--- src/rtl/epp_bus_ctrl.sv ---
// EPP (IEEE-1284 enhanced parallel port) slave controller.
// Turns host address/data strobes into a simple register bus with an
// auto-incrementing address pointer and a read timeout.
//
// Ports:
//   clk, nReset                 clock, async active-low reset
//   nWrite, nAddrStr, nDataStr  raw EPP control pins from the host (async)
//   nWait                       EPP handshake (0 = ready, 1 = cycle acknowledged)
//   pd_in / pd_out / pd_oe      parallel data in, read data out, output enable
//   reg_addr                    current register address pointer
//   reg_wdata, reg_we           write data and one-clock write strobe
//   reg_re, reg_ack, reg_rdata  one-clock read request, completion, read data
//   tmo_err, clr_err            sticky read-timeout flag and its clear
module epp_bus_ctrl #(
  parameter int unsigned AW  = 5,
  parameter int unsigned TMO = 15
) (
  input  logic          clk,
  input  logic          nReset,
  input  logic          nWrite,
  input  logic          nAddrStr,
  input  logic          nDataStr,
  output logic          nWait,
  input  logic [7:0]    pd_in,
  output logic [7:0]    pd_out,
  output logic          pd_oe,
  output logic [AW-1:0] reg_addr,
  output logic [7:0]    reg_wdata,
  output logic          reg_we,
  output logic          reg_re,
  input  logic          reg_ack,
  input  logic [7:0]    reg_rdata,
  output logic          tmo_err,
  input  logic          clr_err
);

  localparam int unsigned DW = 8;
  localparam int unsigned CW = 8;

  typedef enum logic [1:0] {IDLE, DECODE, RD_WAIT, HOLD} state_e;

  state_e        state_q, state_d;
  logic [2:0]    sync1_q, sync2_q;
  logic [AW-1:0] addr_q, addr_d;
  logic [DW-1:0] wdata_q, wdata_d;
  logic [DW-1:0] pd_out_q, pd_out_d;
  logic [CW-1:0] rcnt_q, rcnt_d;
  logic          nwait_q, nwait_d;
  logic          oe_q, oe_d;
  logic          we_q, we_d;
  logic          re_q, re_d;
  logic          tmo_q, tmo_d;
  logic          data_cyc_q, data_cyc_d;
  logic          rd_cyc_q, rd_cyc_d;
  logic          guard_q, guard_d;
  logic [1:0]    flush_q, flush_d;

  // Synchronized strobes: {nWrite, nAddrStr, nDataStr}
  logic s_wr_n, s_as_n, s_ds_n;
  assign s_wr_n = sync2_q[2];
  assign s_as_n = sync2_q[1];
  assign s_ds_n = sync2_q[0];

  // Next-state and output decode
  always_comb begin
    state_d    = state_q;
    addr_d     = addr_q;
    wdata_d    = wdata_q;
    pd_out_d   = pd_out_q;
    rcnt_d     = rcnt_q;
    nwait_d    = nwait_q;
    oe_d       = oe_q;
    we_d       = 1'b0;
    re_d       = 1'b0;
    tmo_d      = tmo_q & ~clr_err;
    data_cyc_d = data_cyc_q;
    rd_cyc_d   = rd_cyc_q;
    guard_d    = guard_q;
    flush_d    = (flush_q != 2'd0) ? flush_q - 2'd1 : 2'd0;

    case (state_q)
      IDLE: begin
        nwait_d = 1'b0;
        oe_d    = 1'b0;
        // After reset the synchronizers read "inactive" until flushed; a strobe
        // held low through reset must be released before it counts as new.
        if (guard_q) begin
          if ((flush_q == 2'd0) && s_as_n && s_ds_n) begin
            guard_d = 1'b0;
          end
        end else if (!s_as_n || !s_ds_n) begin
          state_d = DECODE;
        end
      end

      DECODE: begin
        if (!s_as_n) begin
          data_cyc_d = 1'b0;
          if (!s_wr_n) begin
            addr_d   = pd_in[AW-1:0];
            rd_cyc_d = 1'b0;
          end else begin
            pd_out_d = DW'(addr_q);
            rd_cyc_d = 1'b1;
          end
          state_d = HOLD;
        end else if (!s_ds_n) begin
          data_cyc_d = 1'b1;
          if (!s_wr_n) begin
            we_d     = 1'b1;
            wdata_d  = pd_in;
            rd_cyc_d = 1'b0;
            state_d  = HOLD;
          end else begin
            re_d     = 1'b1;
            rcnt_d   = '0;
            rd_cyc_d = 1'b1;
            state_d  = RD_WAIT;
          end
        end else begin
          state_d = IDLE;
        end
      end

      RD_WAIT: begin
        // Host abort wins over a simultaneous ack: nobody is left to take the data.
        if (s_ds_n) begin
          state_d = IDLE;
        end else if (reg_ack) begin
          pd_out_d = reg_rdata;
          state_d  = HOLD;
        end else if (rcnt_q == CW'(TMO - 1)) begin
          pd_out_d = 8'hFF;
          tmo_d    = 1'b1;
          state_d  = HOLD;
        end else begin
          rcnt_d = rcnt_q + CW'(1);
        end
      end

      HOLD: begin
        nwait_d = 1'b1;
        oe_d    = rd_cyc_q;
        if (s_as_n && s_ds_n) begin
          nwait_d = 1'b0;
          oe_d    = 1'b0;
          state_d = IDLE;
          if (data_cyc_q) begin
            addr_d = addr_q + AW'(1);
          end
        end
      end

      default: state_d = IDLE;
    endcase
  end

  // State, synchronizer and output registers
  always_ff @(posedge clk or negedge nReset) begin
    if (!nReset) begin
      state_q    <= IDLE;
      sync1_q    <= 3'b111;
      sync2_q    <= 3'b111;
      addr_q     <= '0;
      wdata_q    <= '0;
      pd_out_q   <= '0;
      rcnt_q     <= '0;
      nwait_q    <= 1'b0;
      oe_q       <= 1'b0;
      we_q       <= 1'b0;
      re_q       <= 1'b0;
      tmo_q      <= 1'b0;
      data_cyc_q <= 1'b0;
      rd_cyc_q   <= 1'b0;
      guard_q    <= 1'b1;
      flush_q    <= 2'd2;
    end else begin
      state_q    <= state_d;
      sync1_q    <= {nWrite, nAddrStr, nDataStr};
      sync2_q    <= sync1_q;
      addr_q     <= addr_d;
      wdata_q    <= wdata_d;
      pd_out_q   <= pd_out_d;
      rcnt_q     <= rcnt_d;
      nwait_q    <= nwait_d;
      oe_q       <= oe_d;
      we_q       <= we_d;
      re_q       <= re_d;
      tmo_q      <= tmo_d;
      data_cyc_q <= data_cyc_d;
      rd_cyc_q   <= rd_cyc_d;
      guard_q    <= guard_d;
      flush_q    <= flush_d;
    end
  end

  assign nWait     = nwait_q;
  assign pd_out    = pd_out_q;
  assign pd_oe     = oe_q;
  assign reg_addr  = addr_q;
  assign reg_wdata = wdata_q;
  assign reg_we    = we_q;
  assign reg_re    = re_q;
  assign tmo_err   = tmo_q;

endmodule

--- config.mk ---
export PLATFORM = ihp-sg13g2
export DESIGN_NAME = epp_bus_ctrl
export DESIGN_NICKNAME = d
export VERILOG_FILES = /design/src/rtl/epp_bus_ctrl.sv
export SDC_FILE = /design/constraint.sdc
export NUM_CORES = 1
export LEC_CHECK = 0
export ABC_AREA = 1
export ABC_CLOCK_PERIOD_IN_PS = 1560
export BUFFER_PORTS_ARGS = -buffer_cell sg13g2_buf_4
export CORE_MARGIN = 25
export CORE_UTILIZATION = 55
export CTS_CLUSTER_DIAMETER = 150
export CTS_CLUSTER_SIZE = 8
export DETAILED_ROUTE_END_ITERATION = 8
export PLACE_DENSITY = 0.85
export SLEW_MARGIN = 20
export SYNTH_ARGS = -nofsm -noshare
export SYNTH_HDL_FRONTEND = slang
export SYNTH_SLANG_ARGS = --single-unit
export TNS_END_PERCENT = 10
--- constraint.sdc ---
create_clock -name clk -period 1.56 [get_ports clk]
set_clock_uncertainty 0.15 [all_clocks]
set_input_delay 0.078 -clock clk [delete_from_list [all_inputs] [get_ports clk]]
set_output_delay 0.078 -clock clk [all_outputs]
set_load 0.05 [all_outputs]
# Yosys cells after proc, flatten, opt, wreduce, memory -nomap -nowiden
# Cells that the tools add are included.
[totals] in_bits=23 n_memories=0 rom_bits=0 ramBits=0 elab_cells=111 out_inout_bits=26 ff_bits=47 latch_bits=0
[classes] shift=0 multipliers=0 n_eq_ne=19 add_sub_neg=3 n_bitwise=4 muxes=51 div_mod_pow=0 n_reduce_logical=18 order_cmp=0
[ops] operator="8-bit 2-to-1 mux" count=11
[ops] operator="8-bit case mux with 2 select lines" count=2
[ops] operator="2-bit != test, second input constant" count=13
[ops] operator="1-bit 2-to-1 mux" count=21
[ops] operator="5-bit 2-to-1 mux" count=4
[ops] operator="2-bit 2-to-1 mux" count=9
[ops] operator="5-bit case mux with 2 select lines" count=1
[ops] operator="5-bit AND reduction" count=2
[ops] operator="8-bit by 1-bit adder with 8-bit output, second input constant" count=1
[ops] operator="8-bit by 4-bit equality test with 1-bit output, second input constant" count=1
[ops] operator="2-bit case mux with 4 select lines" count=1
[ops] operator="4-bit AND reduction" count=2
[ops] operator="2-bit nonzero test" count=4
[ops] operator="7-bit AND reduction" count=1
[ops] operator="5-bit by 1-bit adder with 5-bit output, second input constant" count=1
[ops] operator="2-bit equality test, second input constant" count=2
[ops] operator="2-bit logical NOT" count=2
[ops] operator="4-bit != test, second input constant" count=1
[ops] operator="1-bit case mux with 2 select lines" count=2
[ops] operator="1-bit logical AND" count=3
[ops] operator="3-bit != test, second input constant" count=1
[ops] operator="1-bit NOT" count=3
[ops] operator="2-bit by 1-bit equality test with 1-bit output, second input constant" count=1
[ops] operator="1-bit logical NOT" count=2
[ops] operator="4 further kinds" count=4

# Longest topological paths before layout
# Gate-level depths: netlist (run 1).
[depth] depth_word=6 ltp_mapped=10 depth_no_buf=9

# Worst setup path after synthesis (run 1)
# Ideal clock, no wire load.
[synth_timing] path_kind="reg2reg" start="register state_q[0]" end="register wdata_q[5] (netlist: reg_wdata[5])" setup_slack_ns=0.441 setup_ns=0.123 required_time_ns=1.287 arrival_time_ns=0.846 n_path_buf=1 synth_period_minus_slack_ns=1.119 stages_incl_launch_ff=7 cell_sequence="dfrbpq_1 > nand2_2 > nor2_1 > inv_1 > nor2_2 > buf_8 > mux2_1"
[synth_between] elab_chain_len=2
[synth_rtl] item="start: declaration" line_no="42" rtl="state_e state_q, state_d;"
[synth_rtl] item="start signal: assignment" line_no="178" rtl="state_q <= state_d;"
[synth_rtl] item="2-bit by 1-bit equality test with 1-bit output" line_no="81" rtl="case (state_q)"
[synth_rtl] item="4-bit AND reduction (no line)"
[synth_rtl] item="end signal: assignment" line_no="182" rtl="wdata_q <= wdata_d;"
[synth_rtl] item="end: declaration" line_no="45" rtl="logic [DW-1:0] wdata_q, wdata_d;"
# Every way passes these cells.
# A chain may end at the register's enable or synchronous reset.

# Worst setup path after layout (run 1)
[layout_timing] start="register state_q[1]" end="register pd_out_q[6] (netlist: pd_out[6])"
[layout_between] elab_chain_len=3 word_cells_on_any_way=9 classes_between="eq/ne: 6; mux: 1; reduce/logical: 2"
[layout_rtl] item="2-bit equality test / 2-bit by 1-bit equality test with 1-bit output (equally long branches)" line_no="81"
[layout_rtl] item="3-bit != test (no line) (tied with other cells)"
[layout_rtl] item="5-bit AND reduction (no line)"
[layout_rtl] item="end signal: assignment" line_no="183" rtl="pd_out_q <= pd_out_d;"
[layout_rtl] item="end: declaration" line_no="46" rtl="logic [DW-1:0] pd_out_q, pd_out_d;"
# Several ways; a longest one is shown, not always the timed one.

==> impl_metrics.env, run 1 <==
export IMPL_max_stage_delay_ns=0.38
export IMPL_main_combinational_cell_family_by_area_after_synthesis="simple AND/OR/NAND/NOR gates"
export IMPL_power_density_cell_area_nw_per_um2=834
export IMPL_clock_latency_of_the_later_clocked_register_in_the_worst_skew_pair_ns=0.23
export IMPL_first_pass_iters=4
export IMPL_synthesis_stage_register_bit_count=47
export IMPL_maxCapViolCount=0
export IMPL_setup_violations_final=0
export IMPL_die_area_um2=18600
export IMPL_initial_utilization_pct=57.4
export IMPL_final_max_slew_violation_count=0
export IMPL_grt_pass1_vias=2008
export IMPL_synthDistinctLibCells=25
export IMPL_final_core_utilization_pct=75.4
export IMPL_cts_htree_levels=3
export IMPL_seq_pwr_share_pct=51.9
export IMPL_net_count_synth=281
export IMPL_totalNegativeSetupSlack_ns=0
export IMPL_fp_dieW_um=136
export IMPL_power_frac_clock_pct=10.5
export IMPL_tapCellCount=0
export IMPL_num_vias=1951
export IMPL_worstRegToRegCells=6
export IMPL_ir_drop_mv=13.7
export IMPL_drt_vias_per_instance=5.54
export IMPL_fin_area_um2=5390
export IMPL_crit_path_top_delay_cell="sg13g2_dlygate4sd3_1"
export IMPL_fanout_violations=0
export IMPL_fillerInstances=306
export IMPL_worstPathArrival_ns=1.37
export IMPL_power_static_leakage_nw=152
export IMPL_design_core_area_um2=7150
export IMPL_hold_viol=0
export IMPL_final_wirelength_um=8280
export IMPL_syn_instance_count=258
export IMPL_io_pins=49
export IMPL_detail_route_antenna_nets=0
export IMPL_placed_area_um2=4830
export IMPL_p_sw_mw=1.49
export IMPL_setup_worst_path_class="reg -> reg"
export IMPL_rows=22
export IMPL_grt_pass1_wl_um=13100
export IMPL_maxClockFrequency_mhz=703
export IMPL_cts_tree="built"
export IMPL_setup_worst_path_end_class="register"
export IMPL_rsz0062_at_grt="no"
export IMPL_critPathMaxFanout=7
export IMPL_metal3_wirelength_um=3200
export IMPL_worst_slew_pin_transition_ns=0.228
export IMPL_routed_wl_metal4_um=197
export IMPL_syn2layout_area_growth_pct=31.2
export IMPL_synth_simple_gate_area_share_pct=23.2
export IMPL_syn_avg_cell_area_um2=15.9
export IMPL_pin_count_of_the_biggest_net_entering_global_routing=9
export IMPL_global_route_usage_total_pct=6.45
export IMPL_drive_gt1_share_pct=22.4
export IMPL_cts_num_sinks=47
export IMPL_worstPathRequired_ns=1.51
export IMPL_hp_class="reg -> reg"
export IMPL_clockRootBuffer="sg13g2_buf_4"
export IMPL_cp_cell_sequence="inv_4, nor2_2, buf_2, a21oi_1, dlygate4sd3_1, o21ai_1"
export IMPL_synth_warnings=1
export IMPL_placer_s_final_routability_congestion_estimate=0.499
export IMPL_power_switching_share_pct=33.3
export IMPL_combinationalPowerShare_pct=37.5
export IMPL_regToRegEndpoint="pd_out[6]"
export IMPL_dpl_hpwl_um=5980
export IMPL_final_nets=376
export IMPL_avgRoutedWirePerCell_um=23.5
export IMPL_cp_start_kind="register"
export IMPL_finalWorstPathRequiredPeriod_ns=1.42
export IMPL_fraction_of_the_yosys_area_taken_by_sequential_cells_pct=56.1
export IMPL_internal_power_mw=3.00
export IMPL_crit_end="pd_out[6]"
export IMPL_critPathLaunch="state_q[1]"
export IMPL_yosys_area_share_xor_xnor_pct=0.707
export IMPL_synth_compound_area_share_pct=10.8
export IMPL_regToRegStartpoint="state_q[1]"
export IMPL_antenna_violations_before_repair=0
export IMPL_numCtsBuffers=9
export IMPL_numPortBuffers=48
export IMPL_synth_cell_area_um2=4100
export IMPL_count_of_routing_violations_after_the_opening_detailed_route_iteration=143
export IMPL_grt_overflow_total=0
export IMPL_rrSetupSlack_ns=0.14
export IMPL_max_slew_margin_pct=90.9
export IMPL_floorplan_die_height_um=136
export IMPL_clock_tree_buffer_depth=2
export IMPL_post_synthesis_mux_area_share_pct=2.21
export IMPL_cts_clk_slew_worst_paths_ns=0.05
export IMPL_route_layer_metal2_wl_um=4840
export IMPL_drc=0
export IMPL_antenna_diode_count=0
export IMPL_status="complete, no violations"
export IMPL_min_period_over_period_pct=91.2
worst min path at each step:
stage | startpoint | to | slack (ns) | depth (start not counted)
2_1_floorplan | nDataStr | sync1_q[0] | -0.02 | 1
3_3_place_gp | sync1_q[2] | sync2_q[2] | 0.03 | 0
3_5_place_dp | sync1_q[0] | sync2_q[0] | 0.03 | 0
4_1_cts | sync1_q[0] | sync2_q[0] | 0.05 | 0
5_1_grt | sync1_q[2] | sync2_q[2] | 0.05 | 0
6_report | sync1_q[2] | sync2_q[2] | 0.05 | 0
cells in the final DEF (no fill, tap or decap), drive strengths merged, types with 3 or more instances in the layout:
master       count
a21oi           14
buf             73
dfrbpq          47
dlygate4sd3     24
inv             38
mux2             5
nand2           55
nand2b           4
nand3           10
nand3b           4
nor2            35
nor2b            3
nor3             3
o21ai           31
cell type report:
type / instances / area, µm² / share of cell area (%)
Clock buffer: 9 / 131 / 2.43
Clock inverter: 1 / 5.44 / 0.101
Inverter: 37 / 221 / 4.11
Multi-Input combinational cell: 170 / 1520 / 28.2
Sequential cell: 47 / 2300 / 42.8
Timing Repair Buffer: 88 / 1210 / 22.4
power groups by stage:
stage                     Combinational, mW  Clock (mW)  Sequential (mW)
after floorplan                       0.639           0             2.75
after global placement                 1.57           0             2.34
after detailed placement               1.60           0             2.36
after CTS                              1.67       0.480             2.34
after global routing                   1.83       0.526             2.37
final                                  1.69       0.474             2.33
routing by layer:
metal | vias to the layer above | share of wire, % | GRT usage [%]
Metal1 | 1052 | - | -
Metal3 | 34 | 39 | 8.97
Metal2 | 862 | 58 | 17.9
Metal4 | 3 | 2.4 | 0
Metal5 | - | 0.56 | 0
cells in the mapped netlist, drive strengths merged:
library cell | count | area (µm²)
nand3b | 4 | 50.8
nor3 | 3 | 27.2
o21ai | 31 | 281
xnor2 | 2 | 29.0
inv | 37 | 221
mux2 | 5 | 90.7
a21oi | 14 | 127
nand3 | 10 | 90.7
a22oi | 1 | 10.8
nand2 | 55 | 417
a21o | 2 | 25.4
nor2 | 35 | 283
nand2b | 4 | 41.7
buf | 4 | 63.5
dfrbpq | 47 | 2300
nor2b | 3 | 30.8
nand4 | 1 | 10.9
per-stage QoR:
step | hold slack, ns | setup WS, ns | total power, mW | cells
finish | 0.0461 | 0.138 | 4.49 | 352
global route | 0.0495 | 0.0209 | 4.73 | 352
CTS | 0.0462 | 0.0801 | 4.49 | 349
detailed placement | 0.0342 | 0.156 | 3.96 | 315
global placement | 0.0339 | 0.197 | 3.91 | 315
floorplan | -0.0212 | 0.441 | 3.39 | 258
sequential cells by signal (all words and copies together) (netlist names):
register,cells
pd_out,8
flush_q,2
pd_oe,1
rd_cyc_q,1
reg_addr,5
nWait,1
sync2_q,3
guard_q,1
state_q,2
data_cyc_q,1
rcnt_q,8
reg_re,1
sync1_q,3
reg_we,1
tmo_err,1
reg_wdata,8
logic make-up (layout without fill, tap and decap cells):
group                  Yosys count  in the layout
flip-flops                      47             47
buffers and inverters           41            135
multiplexers                     5              5
XOR/XNOR                         2              2
AND/OR/NAND/NOR                115            115
AO/OA/AOI/OAI                   48             48
worst max-delay path, delay by kind of cell, from the launching register on:
kind                   cells  cell delay, ns
buffers and inverters      3            0.59
AOI/OAI and AO/OA          2            0.15
DFF                        1            0.27
and+or+nand+nor            1            0.12
timing repair:
action / in CTS / in global routing
endpoints found under the setup margin: 0 / 2
setup buffers: 0 / 3
hold endpoints to repair: 26 / 0
hold buffers: 24 / 0
resized for setup: 0 / 1
(Power assumes the default switching activity.)
==> run 2, diff against run 1 <==
--- a/config.mk
+++ b/config.mk
@@ -8,7 +8,7 @@
 export ABC_AREA = 1
 export ABC_CLOCK_PERIOD_IN_PS = 1560
 export BUFFER_PORTS_ARGS = -buffer_cell sg13g2_buf_4
-export CORE_MARGIN = 25
+export CORE_MARGIN = 24
 export CORE_UTILIZATION = 55
 export CTS_CLUSTER_DIAMETER = 150
 export CTS_CLUSTER_SIZE = 8
==> impl_metrics.env, run 2 (synthesis results as in run 1) <==
export IMPL_hold_viol=0
export IMPL_rows=22
export IMPL_min_period_over_period_pct=92.1
export IMPL_numPortBuffers=48
export IMPL_first_pass_iters=4
export IMPL_worstRegToRegCells=5
export IMPL_final_max_slew_violation_count=0
export IMPL_finalWorstPathRequiredPeriod_ns=1.44
export IMPL_fanout_violations=0
export IMPL_clock_tree_buffer_depth=2
export IMPL_metal3_wirelength_um=3310
export IMPL_max_slew_margin_pct=91.1
export IMPL_fin_area_um2=5360
export IMPL_fin_total_pwr_mw=4.44
export IMPL_placer_s_final_routability_congestion_estimate=0.512
export IMPL_cp_start_kind="register"
export IMPL_worst_slew_pin_transition_ns=0.224
export IMPL_antenna_violations_before_repair=0
export IMPL_cts_clk_slew_worst_paths_ns=0.05
export IMPL_seq_pwr_share_pct=52.5
export IMPL_power_switching_share_pct=32.8
export IMPL_grt_pass1_wl_um=12100
export IMPL_route_layer_metal2_wl_um=4450
export IMPL_pin_count_of_the_biggest_net_entering_global_routing=9
export IMPL_critPathLaunch="state_q[1]"
export IMPL_global_route_usage_total_pct=6.20
export IMPL_fillerInstances=302
export IMPL_num_vias=1918
export IMPL_cts_num_sinks=47
export IMPL_fp_dieW_um=134
export IMPL_final_wirelength_um=7900
export IMPL_final_nets=374
export IMPL_cts_htree_levels=3
export IMPL_floorplan_die_height_um=134
export IMPL_die_area_um2=18100
export IMPL_internal_power_mw=2.98
export IMPL_worstPathArrival_ns=1.40
export IMPL_p_sw_mw=1.46
export IMPL_combinationalPowerShare_pct=37.0
export IMPL_placed_area_um2=4850
export IMPL_layout_common_cells="57 x sg13g2_buf_4, 50 x sg13g2_nand2_1, 47 x sg13g2_dfrbpq_1"
export IMPL_design_core_area_um2=7150
export IMPL_hp_class="reg -> reg"
export IMPL_power_density_cell_area_nw_per_um2=828
export IMPL_worstPathRequired_ns=1.53
export IMPL_ir_drop_mv=5.02
export IMPL_final_core_utilization_pct=75.0
export IMPL_regToRegStartpoint="state_q[1]"
export IMPL_detail_route_antenna_nets=0
export IMPL_drc=0
export IMPL_grt_pass1_vias=1873
export IMPL_power_frac_clock_pct=10.5
export IMPL_antenna_diode_count=0
export IMPL_setup_worst_path_end_class="register"
export IMPL_numCtsBuffers=9
export IMPL_syn2layout_area_growth_pct=30.6
export IMPL_rsz0062_at_grt="no"
export IMPL_critPathMaxFanout=8
export IMPL_tapCellCount=0
export IMPL_drive_gt1_share_pct=22.3
export IMPL_cts_tree="built"
export IMPL_setup_worst_path_class="reg -> reg"
export IMPL_grt_overflow_total=0
export IMPL_drt_vias_per_instance=5.48
export IMPL_hp_start="sync1_q[0]"
export IMPL_maxCapViolCount=0
export IMPL_layout_commonest_cell="sg13g2_buf_4"
export IMPL_clockRootBuffer="sg13g2_buf_4"
export IMPL_status="complete, no violations"
export IMPL_avgRoutedWirePerCell_um=22.6
export IMPL_count_of_routing_violations_after_the_opening_detailed_route_iteration=120
export IMPL_setup_violations_final=0
export IMPL_totalNegativeSetupSlack_ns=0
export IMPL_routed_wl_metal4_um=131
export IMPL_power_static_leakage_nw=155
export IMPL_dpl_hpwl_um=5880
export IMPL_worst_hold_path_num_cells=0
export IMPL_maxClockFrequency_mhz=696
export IMPL_initial_utilization_pct=57.4
export IMPL_clock_latency_of_the_later_clocked_register_in_the_worst_skew_pair_ns=0.23
export IMPL_io_pins=49
## run 2: changes by cell type in the layout (fill, tap and decap cells not counted), sizes merged
| cell | change |
|---|---|
| buf | -1 |
| dlygate4sd3 | -1 |
## run 2: cell type report
cell class | count | area (µm²) | share of cell area (%)
inverters | 37 | 221 | 4.13
clock inverters | 1 | 5.44 | 0.102
multi-input cells | 170 | 1520 | 28.3
flip-flops and latches | 47 | 2300 | 43.0
clock buffers | 9 | 131 | 2.44
repair buffers | 86 | 1180 | 22.1
## run 2: what timing repair did
action / 4_1_cts / 5_1_grt
setup buffers: 0 / 0
gates resized for setup: 0 / 0
endpoints found under the hold margin: 31 / 0
setup endpoints to repair: 0 / 0
hold buffers: 23 / 0
## run 2: path summary, 6_finish.rpt
check / slack, ns / to
setup reg to reg: 0.12 / tmo_err
max in group asynchronous: 0.52 / rcnt_q[6]
setup / recovery: 0.12 / tmo_err
min in group asynchronous: 0.29 / pd_out[2]
hold reg to reg: 0.05 / sync2_q[0]
hold / removal: 0.05 / sync2_q[0]
## run 2: per-stage QoR
step / worst slack (ns) / cells / hold slack (ns)
global placement: 0.284 / 317 / 0.0342
CTS: 0.145 / 350 / 0.0459
floorplan: 0.441 / 258 / -0.0212
detailed placement: 0.209 / 317 / 0.0355
finish: 0.124 / 350 / 0.0468
global route: 0.0344 / 350 / 0.0498
## run 2: worst max-delay path, cell delays in order, from the launching register on
cell                  delay [ns]
sg13g2_dfrbpq_1             0.27
sg13g2_nand2_2              0.17
sg13g2_nor2_1               0.14
sg13g2_nand2_1              0.11
sg13g2_o21ai_1              0.11
sg13g2_dlygate4sd3_1        0.38
## run 2: per-layer routing
layer   track usage, %  share of wire [%]
Metal2            16.5                 56
Metal5               0                  0
Metal3            9.12                 42
Metal4               0                1.7
## run 2: power by group through the flow
stage               Clock (mW)  Sequential, mW  Combinational [mW]
finish                   0.465            2.33                1.64
global route             0.517            2.37                1.77
global placement             0            2.34                1.57
detailed placement           0            2.35                1.60
floorplan                    0            2.75               0.639
CTS                      0.474            2.33                1.65
==> run 3, diff against run 2 <==
--- a/config.mk
+++ b/config.mk
@@ -14,6 +14,7 @@
 export CTS_CLUSTER_SIZE = 8
 export DETAILED_ROUTE_END_ITERATION = 8
 export PLACE_DENSITY = 0.85
+export SETUP_SLACK_MARGIN = 0.2
 export SLEW_MARGIN = 20
 export SYNTH_ARGS = -nofsm -noshare
 export SYNTH_HDL_FRONTEND = slang
==> impl_metrics.env, run 3 (synthesis results as in run 1) <==
export IMPL_status="complete, no violations"
export IMPL_max_stage_delay_ns=0.25
export IMPL_rows=22
export IMPL_power_density_cell_area_nw_per_um2=831
export IMPL_cp_cell_sequence="inv_4, nand2_2, nor2_1, inv_1, nor2_2, buf_2, mux2_1"
export IMPL_worst_hold_end="sync2_q[0]"
export IMPL_cts_tree="built"
export IMPL_io_pins=49
export IMPL_drt_vias_per_instance=5.49
export IMPL_crit_path_top_delay_cell="sg13g2_dfrbpq_1"
export IMPL_clockRootBuffer="sg13g2_buf_4"
export IMPL_layout_common_cells="57 x sg13g2_buf_4, 50 x sg13g2_nand2_1, 46 x sg13g2_dfrbpq_1"
export IMPL_setup_worst_path_end_class="register"
export IMPL_rsz0062_at_grt="yes"
export IMPL_numCtsBuffers=9
export IMPL_hold_viol=0
export IMPL_finalWorstPathRequiredPeriod_ns=1.34
export IMPL_worstPathRequired_ns=1.53
export IMPL_smallest_setup_slack_after_layout_ns=0.219
export IMPL_maxCapViolCount=0
export IMPL_grt_pass1_vias=1865
export IMPL_ir_drop_mv=5.03
export IMPL_syn2layout_area_growth_pct=31.2
export IMPL_num_vias=1942
export IMPL_hp_class="reg -> reg"
export IMPL_floorplan_die_height_um=134
export IMPL_regToRegEndpoint="reg_wdata[6]"
export IMPL_cts_num_sinks=47
export IMPL_worst_slew_pin_transition_ns=0.237
export IMPL_cts_htree_levels=3
export IMPL_first_pass_iters=4
export IMPL_worstPathArrival_ns=1.31
export IMPL_count_of_routing_violations_after_the_opening_detailed_route_iteration=97
export IMPL_grt_overflow_total=0
export IMPL_final_nets=378
export IMPL_totalNegativeSetupSlack_ns=0
export IMPL_avgRoutedWirePerCell_um=22.5
export IMPL_critPathMaxFanout=7
export IMPL_setup_violations_final=0
export IMPL_die_area_um2=18100
export IMPL_hp_start="sync1_q[0]"
export IMPL_route_layer_metal2_wl_um=4480
export IMPL_cp_start_kind="register"
export IMPL_fanout_violations=0
export IMPL_layout_commonest_cell="sg13g2_buf_4"
export IMPL_routed_wl_metal4_um=175
export IMPL_numPortBuffers=48
export IMPL_min_period_over_period_pct=85.9
export IMPL_initial_utilization_pct=57.4
export IMPL_placer_s_final_routability_congestion_estimate=0.512
export IMPL_place_worst_setup_slack_ns=0.209
export IMPL_clock_latency_of_the_later_clocked_register_in_the_worst_skew_pair_ns=0.23
export IMPL_power_static_leakage_nw=154
export IMPL_drive_gt1_share_pct=22.9
export IMPL_antenna_diode_count=0
export IMPL_global_route_usage_total_pct=6.18
export IMPL_maxClockFrequency_mhz=746
export IMPL_rrSetupSlack_ns=0.22
export IMPL_fin_area_um2=5390
export IMPL_worst_hold_path_num_cells=0
export IMPL_regToRegStartpoint="state_q[1]"
export IMPL_max_slew_margin_pct=90.6
export IMPL_worstRegToRegCells=7
export IMPL_setup_worst_path_class="reg -> reg"
export IMPL_drc=0
export IMPL_tapCellCount=0
export IMPL_design_core_area_um2=7150
export IMPL_fin_total_pwr_mw=4.47
export IMPL_clock_tree_buffer_depth=2
export IMPL_placed_area_um2=4850
export IMPL_dpl_hpwl_um=5880
export IMPL_antenna_violations_before_repair=0
export IMPL_final_wirelength_um=7960
export IMPL_cts_clk_slew_worst_paths_ns=0.04
export IMPL_fp_dieW_um=134
export IMPL_pin_count_of_the_biggest_net_entering_global_routing=9
export IMPL_grt_pass1_wl_um=12100
export IMPL_final_max_slew_violation_count=0
export IMPL_metal3_wirelength_um=3300
export IMPL_detail_route_antenna_nets=0
-- run 3: cell count changes in the layout (fill, tap and decap cells not counted) --
| cell | delta |
|---|---|
| sg13g2_dfrbpq_2 | +1 |
| sg13g2_buf_2 | +2 |
| sg13g2_buf_1 | +3 |
| sg13g2_dfrbpq_1 | -1 |
| sg13g2_dlygate4sd3_1 | -1 |
-- run 3: layout make-up --
class | instances | area [µm²]
sequential | 47 | 2300
fill | 294 | 1760
multi-input combinational | 170 | 1520
timing repair buffer | 90 | 1210
inverter | 37 | 221
clock buffer | 9 | 131
clock inverter | 1 | 5.44
-- run 3: timing repair --
| item | CTS | global route |
|---|---|---|
| gates resized for setup | 1 | 1 |
| hold endpoints to repair | 31 | 0 |
| setup endpoints to repair | 2 | 16 |
| setup buffers | 0 | 5 |
| hold buffers | 22 | 0 |
| pin swaps | 0 | 2 |
-- run 3: metal layers --
metal / GRT usage, % / share of wire, %
Metal3: 9.10 / 41
Metal2: 16.5 / 56
Metal5: 0 / 0
Metal4: 0 / 2.2
-- run 3: worst max path at each step --
stage,startpoint,endpoint,slack (ns),cells past startpoint
6_report,state_q[1],reg_wdata[6],0.22,7
5_1_grt,state_q[1],reg_wdata[6],0.14,7
4_1_cts,state_q[0],reg_wdata[6],0.24,6
3_5_place_dp,state_q[0],reg_wdata[6],0.21,6
3_3_place_gp,state_q[0],reg_wdata[5],0.28,6
2_1_floorplan,state_q[0],reg_wdata[5],0.44,6
-- run 3: power by group --
group | total, mW | switching [mW] | internal [mW]
sequential | 2.33 | 0.198 | 2.14
clock | 0.467 | 0.253 | 0.214
combinational | 1.67 | 1.02 | 0.653
-- run 3: critical path: cells and delay by family, from the launching register on --
kind | cells | cell delay [ns]
and+or+nand+nor | 3 | 0.35
buffers and inverters | 3 | 0.29
DFF | 1 | 0.25
muxes | 1 | 0.18
-- run 3: metrics by stage --
stage / hold WS (ns) / util (%) / instances
final: 0.0468 / 75.4 / 354
after global routing: 0.0498 / 75.4 / 354
after CTS: 0.0459 / 74.8 / 349
after detailed placement: 0.0355 / 67.9 / 317
after global placement: 0.0342 / 67.9 / 317
after floorplan: -0.0212 / - / 258
